===== src/rtl/hazard_pkg.sv =====
// Shared types, default latencies and helpers for the MIPS hazard unit.
// Imported by the hazard controller and its MUL/DIV busy tracker.
package hazard_pkg;

    // EX operand source select
    typedef enum logic [1:0] {
        FWD_RF  = 2'b00,
        FWD_WB  = 2'b01,
        FWD_MEM = 2'b10
    } fwd_sel_t;

    // Individual stall causes, kept apart for readability
    typedef struct packed {
        logic lw;
        logic br;
        logic jr;
        logic md;
    } hz_cause_t;

    localparam int DEF_REG_AW  = 5;
    localparam int DEF_MUL_LAT = 4;
    localparam int DEF_DIV_LAT = 16;
    localparam int DEF_CNT_W   = 32;

    // ceil(log2(v)) but never below one bit
    function automatic int clog2_min1(input int v);
        int r;
        r = $clog2(v);
        return (r < 1) ? 1 : r;
    endfunction

endpackage


===== src/rtl/hazard_unit_mc_md_busy_tracker.sv =====
// Occupancy counter for the multi-cycle MUL/DIV unit.
// A start reloads the counter; busy includes the issue cycle itself.
module md_busy_tracker
    import hazard_pkg::*;
#(
    parameter int MUL_LAT = DEF_MUL_LAT,
    parameter int DIV_LAT = DEF_DIV_LAT
) (
    input  logic clk_i,
    input  logic rst_i,
    input  logic mul_start_i,
    input  logic div_start_i,
    output logic md_busy_o
);

    localparam int MAX_LAT = (MUL_LAT > DIV_LAT) ? MUL_LAT : DIV_LAT;
    localparam int CW      = clog2_min1(MAX_LAT);

    localparam logic [CW-1:0] MUL_LOAD = CW'(MUL_LAT - 1);
    localparam logic [CW-1:0] DIV_LOAD = CW'(DIV_LAT - 1);

    logic [CW-1:0] md_cnt_d;
    logic [CW-1:0] md_cnt_q;

    // Next count: divide beats multiply, any start reloads, else drain
    always_comb begin
        md_cnt_d = md_cnt_q;
        if (div_start_i) begin
            md_cnt_d = DIV_LOAD;
        end else if (mul_start_i) begin
            md_cnt_d = MUL_LOAD;
        end else if (md_cnt_q != '0) begin
            md_cnt_d = md_cnt_q - CW'(1);
        end
    end

    // Remaining-cycles register, cleared at once by reset
    always_ff @(posedge clk_i or posedge rst_i) begin
        if (rst_i) begin
            md_cnt_q <= '0;
        end else begin
            md_cnt_q <= md_cnt_d;
        end
    end

    assign md_busy_o = (md_cnt_q != '0) | mul_start_i | div_start_i;

endmodule


===== src/rtl/hazard_unit_mc.sv =====
// Hazard, forwarding and stall controller for the 5-stage MIPS pipeline.
// Adds qualified jr stalls, MUL/DIV occupancy and saturating event counters.
module hazard_unit_mc
    import hazard_pkg::*;
#(
    parameter int REG_AW  = DEF_REG_AW,
    parameter int MUL_LAT = DEF_MUL_LAT,
    parameter int DIV_LAT = DEF_DIV_LAT,
    parameter int CNT_W   = DEF_CNT_W
) (
    input  logic              CLK,
    input  logic              reset,
    input  logic [REG_AW-1:0] RsD,
    input  logic [REG_AW-1:0] RtD,
    input  logic              BranchD,
    input  logic              JumpRegD,
    input  logic              PCSrcD,
    input  logic              MdUseD,
    input  logic [REG_AW-1:0] RsE,
    input  logic [REG_AW-1:0] RtE,
    input  logic [REG_AW-1:0] WriteRegE,
    input  logic              RegWriteE,
    input  logic              MemtoRegE,
    input  logic [REG_AW-1:0] WriteRegM,
    input  logic              RegWriteM,
    input  logic              MemtoRegM,
    input  logic [REG_AW-1:0] WriteRegW,
    input  logic              RegWriteW,
    input  logic              MulStartE,
    input  logic              DivStartE,
    output logic [1:0]        ForwardAE,
    output logic [1:0]        ForwardBE,
    output logic              ForwardAD,
    output logic              ForwardBD,
    output logic              StallF,
    output logic              StallD,
    output logic              FlushD,
    output logic              FlushE,
    output logic              MdBusy,
    output logic [CNT_W-1:0]  StallCnt,
    output logic [CNT_W-1:0]  FlushCnt
);

    fwd_sel_t   fwd_a_e;
    fwd_sel_t   fwd_b_e;
    hz_cause_t  hz;
    logic       stall;
    logic       flush_d;
    logic       md_busy;

    logic [CNT_W-1:0] stall_cnt_d;
    logic [CNT_W-1:0] stall_cnt_q;
    logic [CNT_W-1:0] flush_cnt_d;
    logic [CNT_W-1:0] flush_cnt_q;

    // Register-write hits from EX, loads in MEM, used by branch/jr checks
    logic rs_hit_e;
    logic rt_hit_e;
    logic rs_hit_mld;
    logic rt_hit_mld;

    assign rs_hit_e   = RegWriteE && (WriteRegE != '0)
                        && (WriteRegE == RsD);
    assign rt_hit_e   = RegWriteE && (WriteRegE != '0)
                        && (WriteRegE == RtD);
    assign rs_hit_mld = MemtoRegM && (WriteRegM != '0)
                        && (WriteRegM == RsD);
    assign rt_hit_mld = MemtoRegM && (WriteRegM != '0)
                        && (WriteRegM == RtD);

    // EX operand A source: MEM result beats WB result, $0 never forwards
    always_comb begin
        fwd_a_e = FWD_RF;
        if ((RsE != '0) && (RsE == WriteRegM) && RegWriteM) begin
            fwd_a_e = FWD_MEM;
        end else if ((RsE != '0) && (RsE == WriteRegW) && RegWriteW) begin
            fwd_a_e = FWD_WB;
        end
    end

    // EX operand B source, same priority as operand A
    always_comb begin
        fwd_b_e = FWD_RF;
        if ((RtE != '0) && (RtE == WriteRegM) && RegWriteM) begin
            fwd_b_e = FWD_MEM;
        end else if ((RtE != '0) && (RtE == WriteRegW) && RegWriteW) begin
            fwd_b_e = FWD_WB;
        end
    end

    assign ForwardAE = fwd_a_e;
    assign ForwardBE = fwd_b_e;

    assign ForwardAD = (RsD != '0) && (RsD == WriteRegM) && RegWriteM;
    assign ForwardBD = (RtD != '0) && (RtD == WriteRegM) && RegWriteM;

    md_busy_tracker #(
        .MUL_LAT (MUL_LAT),
        .DIV_LAT (DIV_LAT)
    ) u_md (
        .clk_i       (CLK),
        .rst_i       (reset),
        .mul_start_i (MulStartE),
        .div_start_i (DivStartE),
        .md_busy_o   (md_busy)
    );

    assign MdBusy = md_busy;

    // Collect the four stall causes; jr only cares about its Rs
    always_comb begin
        hz    = '0;
        hz.lw = MemtoRegE && (RtE != '0)
                && ((RsD == RtE) || (RtD == RtE));
        hz.br = BranchD
                && (rs_hit_e || rt_hit_e || rs_hit_mld || rt_hit_mld);
        hz.jr = JumpRegD && (rs_hit_e || rs_hit_mld);
        hz.md = MdUseD && md_busy;
    end

    assign stall   = |hz;
    assign flush_d = (PCSrcD | JumpRegD) & ~stall;

    assign StallF = stall;
    assign StallD = stall;
    assign FlushE = stall;
    assign FlushD = flush_d;

    // Saturating increments for both event counters
    always_comb begin
        stall_cnt_d = stall_cnt_q;
        flush_cnt_d = flush_cnt_q;
        if (stall && (stall_cnt_q != '1)) begin
            stall_cnt_d = stall_cnt_q + CNT_W'(1);
        end
        if (flush_d && (flush_cnt_q != '1)) begin
            flush_cnt_d = flush_cnt_q + CNT_W'(1);
        end
    end

    // Counter state, cleared asynchronously
    always_ff @(posedge CLK or posedge reset) begin
        if (reset) begin
            stall_cnt_q <= '0;
            flush_cnt_q <= '0;
        end else begin
            stall_cnt_q <= stall_cnt_d;
            flush_cnt_q <= flush_cnt_d;
        end
    end

    assign StallCnt = stall_cnt_q;
    assign FlushCnt = flush_cnt_q;

endmodule


===== config.mk =====
export PLATFORM = asap7
export DESIGN_NAME = hazard_unit_mc
export DESIGN_NICKNAME = d
export VERILOG_FILES = /design/src/rtl/hazard_pkg.sv /design/src/rtl/hazard_unit_mc_md_busy_tracker.sv /design/src/rtl/hazard_unit_mc.sv
export SDC_FILE = /design/constraint.sdc
export NUM_CORES = 1
export LEC_CHECK = 0
export ABC_AREA = 1
export BUFFER_PORTS_ARGS = -buffer_cell BUFx2_ASAP7_75t_R
export CAP_MARGIN = 10
export CELL_PAD_IN_SITES_DETAIL_PLACEMENT = 0
export CELL_PAD_IN_SITES_GLOBAL_PLACEMENT = 1
export CORE_MARGIN = 1.2
export CORE_UTILIZATION = 46
export CORNER = TC
export CTS_BUF_LIST = BUFx8_ASAP7_75t_R
export DETAILED_ROUTE_END_ITERATION = 6
export PLACE_DENSITY = 0.82
export SKIP_CTS_REPAIR_TIMING = 1
export SYNTH_ARGS = -nofsm -noshare
export SYNTH_HDL_FRONTEND = slang
export SYNTH_HIERARCHICAL = 1
export SYNTH_MINIMUM_KEEP_SIZE = 0
export SYNTH_SLANG_ARGS = --single-unit

===== constraint.sdc =====
# times in ps, capacitances in fF
create_clock -name CLK -period 390 [get_ports CLK]
set_clock_uncertainty 5 [all_clocks]
set_input_delay 78 -clock CLK [delete_from_list [all_inputs] [get_ports CLK]]
set_output_delay 78 -clock CLK [all_outputs]
set_load 2 [all_outputs]

After elaboration in Yosys (flattened, before gate mapping) --
Index checks and enable logic that the tools add are counted.
Cells by class: $add $sub $neg 3, eq/ne operators 14, mux-type cells 7, bitwise operators 5, reductions and logical operators 39
Operators by type and width (count):
- 32-bit by 1-bit adder with 32-bit output (second input constant) | 2
- 32-bit inequality test (second input constant) | 2
- 5-bit == test | 12
- 5-bit nonzero test | 6
- 1-bit logical AND | 25
- 4-bit 2-to-1 mux | 3
- 1-bit logical OR | 5
- 2-bit 2-to-1 mux | 2
- 4-bit nonzero test | 1
- 4-bit OR reduction | 1
- 4-bit by 1-bit subtractor with 4-bit output (second input constant) | 1
- 1-bit OR | 3
- 3-bit nonzero test | 1
- 1-bit 2-to-1 mux | 2
- 1-bit bitwise AND | 1
- 1-bit NOT | 1
Storage, ports and cells: bits in registers 68, output and inout bits 75, word-level logic and storage cells 71

Depth between registers and ports, before layout --
Gate-level depths: netlist (run 1).
depth after elaboration 11, depth in mapped cells 12, depth with buffers taken out 11

Modules after synthesis --
The synthesis (run 1) kept the hierarchy.
By module, submodules not included:
- hazard_unit_mc | instances 1, cells each 615, area each 84.127 um^2
- md_busy_tracker | instances 1, cells each 25, area each 3.587 um^2

Worst setup path after synthesis (run 1) --
OpenSTA, ideal clock, no wires.
path type input to output, from input WriteRegM[3], to output FlushD, data arrival time 262.0 ps, data required time 307.0 ps, path slack 45.0 ps, cell stages on the path 9, buffers on the path 1, path through BUFx3 XNOR2x2 NAND3x1 NOR3x1 OAI21x1 INVx1 NOR2x1 NAND3x1 INVx1
On the way: longest elaborated chain between the ends 9
RTL lines:
- start, declared | RTL line hazard_unit_mc.sv:24 | input logic [REG_AW-1:0] WriteRegM,
- 5-bit nonzero test | RTL line hazard_unit_mc.sv:66, hazard_unit_mc.sv:68
- 1-bit logical AND | RTL line hazard_unit_mc.sv:66, hazard_unit_mc.sv:68
- 1-bit logical AND | RTL line hazard_unit_mc.sv:67 | && (WriteRegM == RsD);
- 1-bit logical OR (2 in a row) | RTL line hazard_unit_mc.sv:116 | && (rs_hit_e || rt_hit_e || rs_hit_mld || rt_hit_mld);
- 1-bit logical AND | RTL line hazard_unit_mc.sv:116
- 4-bit OR reduction (*) | RTL line hazard_unit_mc.sv:121 | assign stall = |hz;
- 1-bit NOT (*) | RTL line hazard_unit_mc.sv:122 | assign flush_d = (PCSrcD | JumpRegD) & ~stall;
- 1-bit bitwise AND (*) | RTL line hazard_unit_mc.sv:122
- end, declared | RTL line hazard_unit_mc.sv:37 | output logic FlushD,
Every way passes the cells marked *; elsewhere a longest branch is shown, timed or not.

Final worst setup path (run 1) --
from register u_md.md_cnt_q[0], to output FlushD
On the way: longest elaborated chain between the ends 7
RTL lines:
- start, declared | RTL line hazard_unit_mc_md_busy_tracker.sv:23 | logic [CW-1:0] md_cnt_q;
- start signal, assigned | RTL line hazard_unit_mc_md_busy_tracker.sv:42 | md_cnt_q <= md_cnt_d;
- 4-bit nonzero test | RTL line hazard_unit_mc_md_busy_tracker.sv:46 | assign md_busy_o = (md_cnt_q != '0) | mul_start_i | div_start_i;
- 1-bit OR (2 in a row) | RTL line hazard_unit_mc_md_busy_tracker.sv:46
- 1-bit logical AND | RTL line hazard_unit_mc.sv:118 | hz.md = MdUseD && md_busy;
- 4-bit OR reduction | RTL line hazard_unit_mc.sv:121
- 1-bit NOT | RTL line hazard_unit_mc.sv:122
- 1-bit bitwise AND | RTL line hazard_unit_mc.sv:122
Every way passes these cells.

==> qor.yml, run 1 <==
floorplanning:
  dieArea_um2: 262.7
  die_w_um: 16.21
  io_pins: 123
  start_util_pct: 47.37
  core_um2: 185.2
  dieHeight_um: 16.21
  rows: 50
timing:
  maxSlewViolCount: 0
  fin_crit_ps: 393.2
  fmax_ghz: 2.543
  max-slew-margin-rel_pct: 51.37
  rsz0062_at_grt: "true"
  tightest_slew_ps: 155.6
  period_share_pct: 100.8
  setup_viol: 1
  fin_ws_ps: -3.198
  final_hold_viol_count: 0
power:
  p_per_area_mw_per_mm2: 5417
  total_power_mw: 0.5603
  switchingPower_mw: 0.2141
  switching_share_pct: 38.22
  p_leak_nw: 83.25
  pwr-share-clk_pct: 31.8
  pwr-share-comb_pct: 37.4
  p_int_mw: 0.3460
  vdd_drop_max_mv: 2.037
  p_seq_share_pct: 30.8
cts:
  clkTransAtPathRegs_ps: 15
  cts_tree: "done"
  htreeDepth: 3
  clock-sinks: 68
  cts-root-buf: "BUFx8"
  cts_buffer_depth: 2
  clk-insertion-delay-late_ps: 54
  numCtsBuffers: 9
synthesis:
  yosys.area_share.simple_pct: 31.63
  yosysWarnings: 33
  synth_fa_ha_area_share_pct: 0
  synth_compound_gate_area_share_pct: 11.77
  synthFlopType: "DFFASRHQNx1"
  synth_comb_area_leader: "simple AND/OR/NAND/NOR gates"
  async_flop_share_pct: 100.0
  syn_inst: 640
  synth.area.top_cells: "DFFASRHQNx1 (29%), XOR2x2 (14%), OAI21x1 (9.0%)"
  synth_xor_area_share_pct: 18.65
  synth.avg_cell_area_um2: 0.1371
  ys_seq_elements: 68
  synth_cell_types: 36
  synth_top_area_cell: "DFFASRHQNx1"
  synth_top_area_share_pct: 29.39
  ys_seq_area_share_pct: 29.39
  syn_area_um2: 87.71
placement:
  gp_congestion: 0.5338
  io_buffers: 122
  place_area_um2: 100.6
  hpwl_mm: 1.346
worst_setup_path:
  slowest_delay_ps: 83
  crit_top_cell: "INVx2"
  r2r-start: "FlushCnt[1]$_DFFE_PP0P_"
  crit_end: "FlushD"
  required_ps: 307
  crit_type: "flip-flop to output pin"
  cp-end-kind: "output pin"
  path_cells: "NAND3x2 -> NOR2x2 -> INVx2 -> AND2x4 -> INVx2 -> NAND2x1 -> NOR2x1 -> NAND3x1 -> INVx2 -> BUFx6f"
  cp_max_fo: 5
  crit_path_top_delay_cell: "DFFASRHQNx1"
  r2r_slack_ps: 23
  timing.rr.end: "FlushCnt[17]$_DFFE_PP0P_"
  startpoint: "u_md/md_cnt_q[0]$_DFFE_PP0P_"
  start_kind: "flip-flop"
  arrival_ps: 310
  reg2reg_depth: 9
drt:
  vias_per_cell: 6.243
  drt_iter0_drc: 130
  drt-pass1-iter-count: 3
  vias: 5806
  wirelength_mm: 1.663
  drc: 0
  avgRoutedWirePerCell_um: 1.788
  ant_nets: 0
global_route:
  grt.overflow.total: 0
  gr-usage-all-layers_pct: 7.916
  grt_pass1_wl_mm: 2.738
  grt_max_degree: 41
  grt_pass1_vias: 5810
status:
  outcome: "complete, but fails checks"
  failed_checks: "negative setup slack"
min_path:
  hold_path_class: "primary input to asynchronous set/reset pin"
cells_and_area:
  n_antenna_cell: 0
  syn_to_final_growth_pct: 17.90
  drive_above_1_share_pct: 39.88
  fill_cells: 991
  final_nets: 873
  stdcell_area_um2: 103.4
job:
  max-cap-violations: 0
[cells in the final DEF (no fill, tap or decap), types with 10 or more instances in the layout]
cell and n:
AND2x2 10, AND3x1 21, AOI21x1 13, BUFx2 121
BUFx8 11, DFFASRHQNx1 68, INVx1 77, INVx2 14
NAND2x1 85, NAND2x2 33, NOR2x1 54, OAI21x1 68
OR3x1 11, TIEHIx1 68, XNOR2x2 27, XOR2x2 75
[cell usage after synthesis, drive strengths merged, types with 3 or more instances]
cell	count
OA21	4
OR3	11
AND3	22
AND5	3
AOI21	13
AND4	7
OAI21	68
AO21	4
NAND2	118
NAND3	11
DFFASRHQN	68
NOR3	11
INV	92
XNOR2	27
XOR2	75
AND2	11
OR5	4
BUF	27
NOR2	57
[cell type report]
| cell class | count | area [um^2] | share of cell area [%] |
|---|---|---|---|
| sequential | 68 | 25.78 | 24.93 |
| clock inverter | 5 | 0.3208 | 0.3102 |
| tie | 68 | 2.974 | 2.876 |
| tap | 100 | 2.916 | 2.820 |
| inverter | 92 | 4.330 | 4.187 |
| clock buffer | 11 | 1.925 | 1.861 |
| multi-input combinational | 451 | 54.49 | 52.69 |
| timing repair buffer | 135 | 10.69 | 10.33 |
[cells by family (layout without fill, tap and decap cells)]
kind of cell,Yosys count,in the layout
AOI/OAI and AO/OA,90,90
xor gates and xnor gates,102,102
buffers and inverters,119,243
DFF,68,68
other,2,68
and+or+nand+nor,259,259
[power groups by stage]
stage	Clock [mW]	Combinational, mW	Sequential, mW
6_report	0.178	0.209	0.172
2_1_floorplan	0	0.169	0.174
5_1_grt	0.189	0.219	0.174
3_3_place_gp	0	0.207	0.175
4_1_cts	0.181	0.209	0.172
3_5_place_dp	0	0.209	0.175
[sequential cells by signal (all words and copies together) (netlist names)]
register	cells
StallCnt	32
FlushCnt	32
u_md/md_cnt_q	4
[worst min path at each step]
stage,cells after the start,start,endpoint,slack [ps]
after floorplan,1,StallCnt[31]$_DFFE_PP0P_,StallCnt[31]$_DFFE_PP0P_,55
after global placement,1,StallCnt[31]$_DFFE_PP0P_,StallCnt[31]$_DFFE_PP0P_,57
after detailed placement,1,StallCnt[31]$_DFFE_PP0P_,StallCnt[31]$_DFFE_PP0P_,58
after CTS,2,reset,u_md/md_cnt_q[2]$_DFFE_PP0P_,23
after global routing,2,reset,u_md/md_cnt_q[2]$_DFFE_PP0P_,22
final,2,reset,u_md/md_cnt_q[2]$_DFFE_PP0P_,24
[stage by stage]
step	hold WS, ps	cells	setup TNS (ps)	utilization, %	setup slack [ps]
2_1_floorplan	55.07	706	0	-	45.03
3_3_place_gp	57.22	910	0	54.35	9.209
3_5_place_dp	57.96	910	0	54.35	6.666
4_1_cts	22.59	926	-23.55	55.57	-20.14
5_1_grt	22.48	930	-16.33	55.85	-16.33
6_report	24.22	930	-3.198	55.85	-3.198
[worst max-delay path, delay by kind of cell (launching register included)]
family                 cells  cell delay [ps]
buffers and inverters      4               52
DFF                        1               83
and+or+nand+nor            6              119
[layer usage]
metal  GRT usage [%]  vias up  routed length, um
M7                 0        -                  0
M6                 0        0                  0
M5             1.687        0                 39
M4             3.603       53                158
M3             16.83      269                858
M2             16.30     3202                606
M1                 -     2282                  -
No activity file was read; power rests on OpenSTA's default activity.
==> run 2: changes to the inputs <==
PLACE_DENSITY = default   (was 0.82)
PLACE_DENSITY_LB_ADDON = 0.1   (was default)
==> qor.yml, run 2 (synthesis results as in run 1) <==
worst_setup_path:
  start_kind: "flip-flop"  # unchanged
  cp_num_buf_inv: 4  # unchanged
  arrival_ps: 310  # about the same
  slowest_delay_ps: 80  # was 83 ps
  crit_path_top_delay_cell: "DFFASRHQNx1"  # unchanged
  path_cells: "NAND3x2 -> NOR2x2 -> INVx2 -> AND2x4 -> INVx2 -> NAND2x1 -> NOR2x1 -> NAND3x1 -> INVx2 -> BUFx6f"  # unchanged
  cp-end-kind: "output pin"  # unchanged
  crit_type: "flip-flop to output pin"  # unchanged
  cp_top_family: "simple AND/OR/NAND/NOR gates"  # unchanged
  crit_top_cell: "INVx2"  # unchanged
  cp_max_fo: 4  # was 5
  required_ps: 307  # about the same
  r2r_slack_ps: 26  # was 23 ps
drt:
  wl_m3_um: 796  # was 858 um
  top_layer_used: "M5"  # unchanged
  drt-pass1-iter-count: 3  # unchanged
  avgRoutedWirePerCell_um: 1.772  # was 1.788 um
  drt_iter0_drc: 65  # was 130
  drc: 0  # unchanged
  wl_m4_um: 147  # was 158 um
  ant_nets: 0  # unchanged
  vias: 5825  # was 5806
  wl_m2_um: 642  # was 606 um
  wirelength_mm: 1.650  # was 1.663 mm
  vias_per_cell: 6.257  # was 6.243
placement:
  place_area_um2: 100.6  # about the same
  gp_congestion: 0.5654  # was 0.5338
  io_buffers: 122  # unchanged
  hpwl_mm: 1.298  # was 1.346 mm
status:
  outcome: "complete, but fails checks"  # unchanged
  failed_checks: "negative setup slack"  # unchanged
cts:
  clock-sinks: 68  # unchanged
  cts-root-buf: "BUFx8"  # unchanged
  numCtsBuffers: 9  # unchanged
  clkTransAtPathRegs_ps: 15  # about the same
  htreeDepth: 3  # unchanged
  clk-insertion-delay-late_ps: 54  # about the same
  cts_tree: "done"  # unchanged
  cts_buffer_depth: 2  # unchanged
floorplanning:
  dieHeight_um: 16.21  # unchanged
  rows: 50  # unchanged
  dieArea_um2: 262.7  # unchanged
  start_util_pct: 47.37  # unchanged
  io_pins: 123  # unchanged
  die_w_um: 16.21  # unchanged
  core_um2: 185.2  # unchanged
job:
  max-cap-violations: 0  # unchanged
cells_and_area:
  syn_to_final_growth_pct: 17.80  # was 17.90%
  final_util_pct: 55.80  # was 55.85%
  layout_common_cells: "BUFx2 (121), NAND2x1 (85), INVx1 (78)"  # was BUFx2 (121), NAND2x1 (85), INVx1 (77)
  final_common_cell: "BUFx2"  # unchanged
  final_nets: 874  # was 873
  fill_cells: 1030  # was 991
  stdcell_area_um2: 103.3  # was 103.4 um^2
  n_antenna_cell: 0  # unchanged
  drive_above_1_share_pct: 39.83  # was 39.88%
timing:
  max-slew-margin-rel_pct: 57.77  # was 51.37%
  setup_viol: 1  # unchanged
  period_share_pct: 100.8  # about the same
  final_hold_viol_count: 0  # unchanged
  tns_ps: -3.057  # was -3.198 ps
  fin_ws_ps: -3.057  # was -3.198 ps
  fin_crit_ps: 393.1  # was 393.2 ps
  finalHoldWorstSlack_ps: 25.38  # was 24.22 ps
  rsz0062_at_grt: "true"  # unchanged
  tightest_slew_ps: 135.1  # was 155.6 ps
  maxSlewViolCount: 0  # unchanged
  fmax_ghz: 2.544  # was 2.543 GHz
power:
  total_power_mw: 0.5522  # was 0.5603 mW
  vdd_drop_max_mv: 1.955  # was 2.037 mV
  p_per_area_mw_per_mm2: 5344  # was 5417 mW/mm^2
  p_leak_nw: 83.09  # was 83.25 nW
global_route:
  grt_pass1_vias: 5735  # was 5810
  gr-usage-all-layers_pct: 7.737  # was 7.916%
  grt.overflow.total: 0  # unchanged
  grt_pass1_wl_mm: 2.675  # was 2.738 mm
  grt_max_degree: 65  # was 41
min_path:
  hold_path_class: "primary input to asynchronous set/reset pin"  # unchanged
## run 2: worst reg2reg max path: stages (launching register included)
cell	delay (ps)
DFFASRHQNx1	76
NOR3x1	40
NAND3x2	33
NOR3x2	31
NAND3x2	39
NOR3x2	29
NOR3x2	20
BUFx10	37
NAND2x1	22
NAND2x1	13
## run 2: area by class of cell
class,instances,area (um^2),share of cell area [%]
Tap cell,100,2.916,2.822
Clock buffer,10,1.750,1.693
Tie cell,68,2.974,2.879
Multi-Input combinational cell,451,54.49,52.73
Sequential cell,68,25.78,24.95
Timing Repair Buffer,136,10.72,10.37
Clock inverter,6,0.3791,0.3669
Inverter,92,4.330,4.191
## run 2: power by group
group | leakage (nW) | internal (mW) | total [mW] | switching, mW
combinational | 70.3 | 0.0943 | 0.208 | 0.114
clock | 2.75 | 0.0915 | 0.172 | 0.0803
sequential | 10.1 | 0.152 | 0.172 | 0.0200
total | 83.1 | 0.338 | 0.552 | 0.214
## run 2: through the flow
stage | instances | setup slack, ps
global placement | 910 | 7.242
finish | 931 | -3.057
CTS | 926 | -31.27
global route | 931 | -12.07
detailed placement | 910 | 7.274
floorplan | 706 | 45.03
## run 2: final timing paths
check | endpoint | from | depth (start not counted)
max reg2reg | FlushCnt[19]$_DFFE_PP0P_ | FlushCnt[1]$_DFFE_PP0P_ | 9
min in group CLK | u_md/md_cnt_q[3]$_DFFE_PP0P_ | DivStartE | 2
max in group asynchronous | FlushCnt[14]$_DFFE_PP0P_ | reset | 3
min | u_md/md_cnt_q[3]$_DFFE_PP0P_ | reset | 2
max | FlushD | u_md/md_cnt_q[0]$_DFFE_PP0P_ | 10
min reg2reg | StallCnt[31]$_DFFE_PP0P_ | StallCnt[31]$_DFFE_PP0P_ | 1
## run 2: routing by layer
| layer | global-route usage, % | up-vias |
|---|---|---|
| M7 | 0 | - |
| M5 | 2.043 | 0 |
| M6 | 0 | 0 |
| M3 | 15.57 | 262 |
| M1 | - | 2285 |
| M2 | 17.10 | 3210 |
| M4 | 3.022 | 68 |
